[config.mk]
export PLATFORM = ihp-sg13g2
export DESIGN_NAME = rv_ctl
export DESIGN_NICKNAME = d
export VERILOG_FILES = /design/src/rtl/rv_ctl.sv
export SDC_FILE = /design/constraint.sdc
export NUM_CORES = 1
export LEC_CHECK = 0
export ABC_AREA = 1
export BUFFER_PORTS_ARGS = -buffer_cell sg13g2_buf_2
export CAP_MARGIN = 10
export CORE_AREA = 20 20 83 86
export CTS_CLUSTER_DIAMETER = 100
export DETAILED_ROUTE_END_ITERATION = 8
export DIE_AREA = 0 0 103 106
export PLACE_DENSITY = 0.59
export REMOVE_ABC_BUFFERS = 1
export SLEW_MARGIN = 20
export SYNTH_ARGS = -nofsm -noshare
export SYNTH_HDL_FRONTEND = slang
export SYNTH_SLANG_ARGS = --single-unit
[constraint.sdc]
create_clock -name clk -period 1.15 [get_ports clk]
set_input_delay 0.1725 -clock clk [delete_from_list [all_inputs] [get_ports clk]]
set_output_delay 0.1725 -clock clk [all_outputs]
set_load 0.03 [all_outputs]
[src/rtl/rv_ctl.sv]
// Multi-cycle RV32I control FSM: sequences fetch, decode, execute, memory and
// writeback steps and decodes the datapath strobes and mux selects per state.
module rv_ctl #(
   parameter int DPWIDTH = 32
) (
   input  logic               clk,
   input  logic               rst,
   input  logic [DPWIDTH-1:0] instr,
   input  logic               zero,
   output logic               pcsourse,
   output logic               pcwrite,
   output logic               pccen,
   output logic               irwrite,
   output logic               regwen,
   output logic               mdrwrite,
   output logic               dmem_we,
   output logic               illegal,
   output logic [1:0]         wbsel,
   output logic [1:0]         immsel,
   output logic [1:0]         asel,
   output logic [1:0]         bsel,
   output logic [3:0]         alusel
);

   typedef enum logic [3:0] {
      FETCH, DECODE, EXEC_R, EXEC_I, ALU_WB, MEM_ADDR,
      MEM_RD, MEM_WB, MEM_WR, BRANCH, JAL, HALT
   } state_t;

   localparam logic [6:0] OP_R      = 7'b0110011;
   localparam logic [6:0] OP_I      = 7'b0010011;
   localparam logic [6:0] OP_LOAD   = 7'b0000011;
   localparam logic [6:0] OP_STORE  = 7'b0100011;
   localparam logic [6:0] OP_BRANCH = 7'b1100011;
   localparam logic [6:0] OP_JAL    = 7'b1101111;
   localparam logic [6:0] F7_BASE   = 7'b0000000;
   localparam logic [6:0] F7_ALT    = 7'b0100000;

   localparam logic [3:0] ALU_ADD  = 4'd0;
   localparam logic [3:0] ALU_SUB  = 4'd1;
   localparam logic [3:0] ALU_SLL  = 4'd2;
   localparam logic [3:0] ALU_SLT  = 4'd3;
   localparam logic [3:0] ALU_SLTU = 4'd4;
   localparam logic [3:0] ALU_XOR  = 4'd5;
   localparam logic [3:0] ALU_SRL  = 4'd6;
   localparam logic [3:0] ALU_SRA  = 4'd7;
   localparam logic [3:0] ALU_OR   = 4'd8;
   localparam logic [3:0] ALU_AND  = 4'd9;

   state_t     state;
   logic [6:0] opcode;
   logic [2:0] funct3;
   logic [6:0] funct7;
   logic       r_legal;
   logic [3:0] r_alu;
   logic [3:0] i_alu;
   logic       unused_instr;

   assign opcode       = instr[6:0];
   assign funct3       = instr[14:12];
   assign funct7       = instr[31:25];
   assign unused_instr = ^instr;

   function automatic logic [3:0] alu_op(input logic [2:0] f3, input logic alt);
      logic [3:0] op;
      case (f3)
         3'b000:  op = alt ? ALU_SUB : ALU_ADD;
         3'b001:  op = ALU_SLL;
         3'b010:  op = ALU_SLT;
         3'b011:  op = ALU_SLTU;
         3'b100:  op = ALU_XOR;
         3'b101:  op = alt ? ALU_SRA : ALU_SRL;
         3'b110:  op = ALU_OR;
         default: op = ALU_AND;
      endcase
      return op;
   endfunction

   // Only ADD/SUB and SRL/SRA have an alternate funct7; I-type never subtracts.
   assign r_legal = (funct7 == F7_BASE) ||
                    ((funct7 == F7_ALT) && ((funct3 == 3'b000) || (funct3 == 3'b101)));
   assign r_alu   = alu_op(funct3, funct7 == F7_ALT);
   assign i_alu   = alu_op(funct3, (funct3 == 3'b101) && instr[30]);

   always_ff @(posedge clk or posedge rst) begin
      if (rst) begin
         state <= FETCH;
      end else begin
         case (state)
            FETCH: state <= DECODE;
            DECODE: begin
               case (opcode)
                  OP_R:               state <= EXEC_R;
                  OP_I:               state <= EXEC_I;
                  OP_LOAD, OP_STORE:  state <= MEM_ADDR;
                  OP_BRANCH:          state <= BRANCH;
                  OP_JAL:             state <= JAL;
                  default:            state <= HALT;
               endcase
            end
            EXEC_R:   state <= r_legal ? ALU_WB : HALT;
            EXEC_I:   state <= ALU_WB;
            ALU_WB:   state <= FETCH;
            MEM_ADDR: begin
               if (funct3 != 3'b010)
                  state <= HALT;
               else if (opcode == OP_LOAD)
                  state <= MEM_RD;
               else
                  state <= MEM_WR;
            end
            MEM_RD:   state <= MEM_WB;
            MEM_WB:   state <= FETCH;
            MEM_WR:   state <= FETCH;
            BRANCH:   state <= ((funct3 == 3'b000) || (funct3 == 3'b001)) ? FETCH : HALT;
            JAL:      state <= FETCH;
            default:  state <= HALT;
         endcase
      end
   end

   // Outputs stay combinational: IR and the zero flag only become valid inside
   // the state that uses them, so a registered decode would act on stale data.
   always_comb begin
      pcsourse = 1'b0;
      pcwrite  = 1'b0;
      pccen    = 1'b0;
      irwrite  = 1'b0;
      regwen   = 1'b0;
      mdrwrite = 1'b0;
      dmem_we  = 1'b0;
      illegal  = 1'b0;
      wbsel    = 2'd0;
      immsel   = 2'd0;
      asel     = 2'd0;
      bsel     = 2'd0;
      alusel   = ALU_ADD;
      if (!rst) begin
         case (state)
            FETCH: begin
               irwrite = 1'b1;
               pccen   = 1'b1;
               pcwrite = 1'b1;
            end
            DECODE: begin
               asel   = 2'd1;
               immsel = (opcode == OP_JAL) ? 2'd3 : 2'd2;
            end
            EXEC_R: begin
               bsel   = 2'd1;
               alusel = r_legal ? r_alu : ALU_ADD;
            end
            EXEC_I: alusel = i_alu;
            ALU_WB: begin
               wbsel  = 2'd1;
               regwen = 1'b1;
            end
            MEM_ADDR: immsel = (opcode == OP_STORE) ? 2'd1 : 2'd0;
            MEM_RD:   mdrwrite = 1'b1;
            MEM_WB:   regwen = 1'b1;
            MEM_WR:   dmem_we = 1'b1;
            BRANCH: begin
               bsel   = 2'd1;
               alusel = ALU_SUB;
               if (((funct3 == 3'b000) && zero) || ((funct3 == 3'b001) && !zero)) begin
                  pcwrite  = 1'b1;
                  pcsourse = 1'b1;
               end
            end
            JAL: begin
               wbsel    = 2'd2;
               regwen   = 1'b1;
               pcwrite  = 1'b1;
               pcsourse = 1'b1;
            end
            HALT:    illegal = 1'b1;
            default: illegal = 1'b1;
         endcase
      end
   end

endmodule
==> results of run 1 <==
[metal layers]
| metal | GRT usage (%) | vias up | wire length, microns |
|---|---|---|---|
| Metal1 | - | 514 | - |
| Metal2 | 13.0 | 416 | 2150 |
| Metal3 | 6.39 | 19 | 1420 |
| Metal4 | 0 | 0 | 65 |
| Metal5 | 0 | - | 0 |
[power groups by stage]
stage,logic [uW],registers (uW),clock network [uW]
after floorplan,39.7,174,0
after global placement,76.4,174,0
after detailed placement,78.3,174,0
after CTS,79.3,173,83.3
after global routing,89.2,174,91.1
final,80.6,174,81.6
[layout make-up]
type	count	area share [%]
clock buffer	3	1.50
tie	2	0.799
inverter	26	9.59
multi-input combinational	94	47.7
sequential	4	11.2
timing repair buffer	60	29.3
[cells in the final DEF, fill, tap and decap left out, drive strengths merged, types with 2 or more instances in the layout]
cell / count
nand2b: 5
or2: 2
inv: 26
nand3: 9
nor3: 6
o21ai: 9
nand3b: 2
tielo: 2
a21oi: 4
nor2: 24
buf: 63
nand2: 23
nor2b: 5
dfrbpq: 4
[worst min-delay path, cell delays in order]
cell,delay [ns]
buf_2,0.07
nor2_1,0.04
nand2_2,0.05
a22oi_1,0.05
nand2_1,0.03
[cells by family (layout without fill, tap and decap cells)]
logic type      Yosys count  count (layout)  share of synthesized area, %
xor+xnor                  2               2                          2.38
flops                     4               4                          16.0
other cells               1               2                         0.594
simple gates             78              78                          54.7
compound gates           14              14                          10.5
buf+inv                  31              89                          15.8
[worst min-delay path by stage]
| stage | end | slack [ns] | cells past startpoint |
|---|---|---|---|
| 2_1_floorplan | state[0] | 0.35 | 1 |
| 3_3_place_gp | state[0] | 0.46 | 4 |
| 3_5_place_dp | state[0] | 0.45 | 4 |
| 4_1_cts | state[3] | 0.34 | 5 |
| 5_1_grt | state[3] | 0.37 | 5 |
| 6_report | state[3] | 0.35 | 5 |
[repair_timing]
| item | CTS | global route |
|---|---|---|
| pin swaps | 9 | 8 |
| setup buffers | 10 | 8 |
| setup endpoints to repair | 6 | 11 |
| endpoints found under the hold margin | 0 | 0 |
| resized for setup | 15 | 12 |
[per-stage QoR]
step	power [uW]	cell area (sq um)	setup slack [ns]	instances
after floorplan	214	1190	-0.172	126
after global placement	251	1560	0.0444	168
after detailed placement	253	1560	0.0194	168
after CTS	336	1710	-0.0116	181
after global routing	354	1820	-0.138	189
final	336	1820	-0.0562	189
==> out/results.tsv, run 1 <==
metric	value	unit
grt_pass1_wl	5590	microns
power_frac_clock	24.3	%
synth_top_cell_area_share	16.0	%
clk_pin_slew	0.03	ns
crit_family	simple AND/OR/NAND/NOR gates	
whs	0.348	ns
crit_buf_inv	4	
worstSetupStartpointType	flip-flop	
r2r-start	state[2]	
cap_violations	0	
ff2ff_path_depth	7	
slowest_stage	dfrbpq_2	
antenna_found_initial	0	
combPwrFrac	24.0	%
fin_crit_sh	105	%
drv_fanout	0	
timing.final.max_slew_violations	0	
setup_ws	-0.0562	ns
ir_drop	5.45	mV
required	0.98	ns
multiInputGateArea	865	sq um
num_io_pins	55	
yosysMostFrequentCell	inv_1	
yosys-top-cells-area	dfrbpq_1 (16%), nand2_1 (12%), nor2_1 (11%)	
seqPwrFrac	51.8	%
coreArea	0.00377	sq mm
gr-total-overflow	0	
avgSynthCellArea	9.39	sq um
nFillCells	266	
path_max_fanout	4	
largest_register_ffs	4	
outcome	finished, violations left	
gp_congestion	0.539	
cts_buffer_depth	2	
max_freq	0.829	GHz
grt_max_degree	8	
drc	0	
core.rowCount	16	
ys.flop_type	dfrbpq_1	
die_h	106	microns
holdBufCountCts	0	
cts_max_level	1	
violations	setup timing	
initialDrtViolationCount	27	
area_delta_synth_final	48.7	%
portBuffers	37	
drt_first_pass_iters	4	
synthCells	130	
setup_viol	5	
antenna_cells	0	
nNetsFinal	226	
start_util	32.4	%
p_leak	0.126	uW
clk_latency	0.13	ns
avgRoutedWirePerCell	19.3	microns
min-delay-path-class	input pin to flip-flop	
slowest_delay	0.19	ns
synth_common_cells	inv_1 (21), nand2_1 (20), nor2_1 (19), nand3_1 (9), o21ai_1 (9)	
crit_cells	9	
switchingPower	75.3	uW
relSlewSlack	91.5	%
arrival	1.03	ns
ys_seq_area_share	16.0	%
die-area	0.0109	sq mm
power.internal	261	uW
drive_above_1_share	39.7	%
crit_type	flip-flop to output pin	
layout_min_cycle_time	1.21	ns
root_buffer	buf_2	
cp-end-kind	output pin	
reg_top3	state: 4 flops	
powerDensity	185	mW/mm^2
crit_end	alusel[3]	
die_width	103	microns
vias	949	
synth-warning-count	1	
dpl.hpwl	2940	microns
seqCellArea	203	sq um
grt_use_total	4.59	%
cp-startpoint	state[2]	
path_cells	inv_4 > nand2_2 > nor2_2 > nand3_1 > nand2_2 > buf_1 > inv_2 > nor3_2 > buf_8	
ys_ff_latch	4	
largest-register	state	
tns	-0.168	ns
tightest_slew	0.213	ns
tapCellCount	0	
cts_inserted_buffers	3	
synth_cell_types	25	
r2r_slack	0.18	ns
routed_via_density	5.02	
grt_pass1_vias	960	
r2r-end	state[1]	
min_from	instr[5]	
cts_tree	done	
clock_skew	0.000372	ns
routed_wl	3640	microns
antenna_left	0	
hold_violations	0	
final_util	48.1	%
path_common_cell	nand2_2	
swShare	22.4	%
synth_area_leader_cell	dfrbpq_1	
rsz0062_at_grt	yes	
cts.sinks	4	
synth.cell_area	0.00122	sq mm
Power figures use the tool's default switching activity.
==> inputs of run 2 (changes only) <==
--- a/config.mk
+++ b/config.mk
@@ -9,11 +9,13 @@
 export BUFFER_PORTS_ARGS = -buffer_cell sg13g2_buf_2
 export CAP_MARGIN = 10
 export CORE_AREA = 20 20 83 86
-export CTS_CLUSTER_DIAMETER = 100
+export CTS_CLUSTER_DIAMETER = 150
 export DETAILED_ROUTE_END_ITERATION = 8
 export DIE_AREA = 0 0 103 106
 export PLACE_DENSITY = 0.59
 export REMOVE_ABC_BUFFERS = 1
+export SETUP_SLACK_MARGIN = 0.05
+export SKIP_LAST_GASP = 1
 export SLEW_MARGIN = 20
 export SYNTH_ARGS = -nofsm -noshare
 export SYNTH_HDL_FRONTEND = slang
==> out/results.tsv, run 2 (synthesized netlist as in run 1, its figures left out) <==
metric	value	unit
powerDensity	182	mW/mm^2
multiInputGateArea	869	sq um
clock_skew	0.000372	ns
antenna_cells	0	
ff2ff_path_depth	7	
final_util	49.1	%
final_common_cell	buf_2	
min-delay-path-class	input pin to flip-flop	
setup_ws	-0.0538	ns
coreArea	0.00377	sq mm
vias	941	
routed_wl	3650	microns
dp_slack	0.0194	ns
portBuffers	37	
nNetsFinal	226	
drc	0	
drv_fanout	0	
worstSetupStartpointType	flip-flop	
slowest_stage	dfrbpq_2	
cap_violations	0	
slowest_delay	0.19	ns
path_max_fanout	4	
fin_total_pwr	336	uW
seqCellArea	203	sq um
cts_tree	done	
root_buffer	buf_2	
num_io_pins	55	
crit_end	alusel[3]	
arrival	1.03	ns
die_width	103	microns
tapCellCount	0	
p_leak	0.125	uW
max_freq	0.831	GHz
crit_buf_inv	4	
crit_family	simple AND/OR/NAND/NOR gates	
cts_buffer_depth	2	
r2r-end	state[1]	
reg_top3	state: 4 flops	
core.rowCount	16	
hold_violations	0	
cp-end-kind	output pin	
r2r_slack	0.18	ns
required	0.98	ns
timing.final.max_slew_violations	0	
clk_pin_slew	0.03	ns
initialDrtViolationCount	24	
stdcell_area	0.00185	sq mm
routed_via_density	4.98	
grt_pass1_vias	960	
outcome	finished, violations left	
final_cell_mix	buf_2 (37), buf_1 (22), nand2_1 (15), nor2_1 (14), inv_1 (13)	
largest_register_ffs	4	
avgRoutedWirePerCell	19.3	microns
antenna_left	0	
path_common_cell	nand2_2	
start_util	32.4	%
fin_crit_sh	105	%
post_dp_cell_area	0.00156	sq mm
cts_max_level	1	
relSlewSlack	91.6	%
setup_viol	5	
cts_inserted_buffers	3	
die-area	0.0109	sq mm
layout_min_cycle_time	1.20	ns
r2r-start	state[2]	
nFillCells	264	
die_h	106	microns
tightest_slew	0.210	ns
rsz0062_at_grt	yes	
drive_above_1_share	41.3	%
crit_type	flip-flop to output pin	
clk_latency	0.13	ns
antenna_found_initial	0	
drt_first_pass_iters	4	
grt_pass1_wl	5590	microns
ir_drop	5.45	mV
largest-register	state	
cp-startpoint	state[2]	
gr-total-overflow	0	
gp_congestion	0.539	
violations	setup timing	
cts.sinks	4	
area_delta_synth_final	51.7	%
path_cells	inv_4 > nand2_2 > nor2_2 > nand3_1 > nand2_2 > buf_1 > inv_2 > nor3_2 > buf_8	
crit_cells	9	
holdBufCountCts	0	
grt_use_total	4.59	%
dpl.hpwl	2940	microns
grt_max_degree	8	
==> run 2: cell types whose count changed in the layout (fill, tap and decap cells not counted) <==
cell	change
inv_2	+1
nor2_2	+1
nor2_1	-1
inv_1	-1
buf_2	-1
buf_8	+2
buf_1	-1
==> run 2: worst min-delay path: cells and delay by family <==
family / cells / cell delay (ns)
simple gates: 3 / 0.13
compound gates: 1 / 0.05
buf+inv: 1 / 0.07
==> run 2: worst min-delay path by stage <==
stage / from / to / slack, ns / depth (start not counted)
finish: instr[5] / state[3] / 0.35 / 5
global route: instr[5] / state[3] / 0.37 / 5
CTS: instr[5] / state[3] / 0.34 / 5
detailed placement: state[0] / state[0] / 0.45 / 4
global placement: state[0] / state[0] / 0.46 / 4
floorplan: rst / state[0] / 0.35 / 1
==> run 2: final cells by class <==
type | instances | share of cell area [%]
inverters | 26 | 9.50
multi-input cells | 94 | 46.9
repair buffers | 60 | 30.4
tie cells | 2 | 0.784
flip-flops and latches | 4 | 11.0
clock buffers | 3 | 1.47
==> run 2: layer usage <==
| metal | vias up | routed length [microns] | GRT usage [%] |
|---|---|---|---|
| Metal5 | - | 0 | 0 |
| Metal4 | 0 | 62 | 0 |
| Metal3 | 17 | 1420 | 6.39 |
| Metal2 | 410 | 2170 | 13.0 |
| Metal1 | 514 | - | - |
==> run 2: what timing repair did <==
item / in CTS / in global routing
setup buffers: 10 / 8
pin swaps: 9 / 8
setup endpoints to repair: 9 / 14
hold endpoints to repair: 0 / 0
resized for setup: 15 / 19
==> run 2: where the power goes <==
group / switching, uW / internal (uW)
clock: 30.8 / 50.7
sequential: 0 / 174
combinational: 44.4 / 36.1
total: 75.2 / 261
==> run 2: through the flow <==
step                      cells  hold WS, ns  TNS, ns
after global routing        189        0.366   -0.812
after global placement      168        0.457        0
after CTS                   181        0.342  -0.0157
after floorplan             126        0.352   -0.256
final                       189        0.349   -0.156
after detailed placement    168        0.451        0
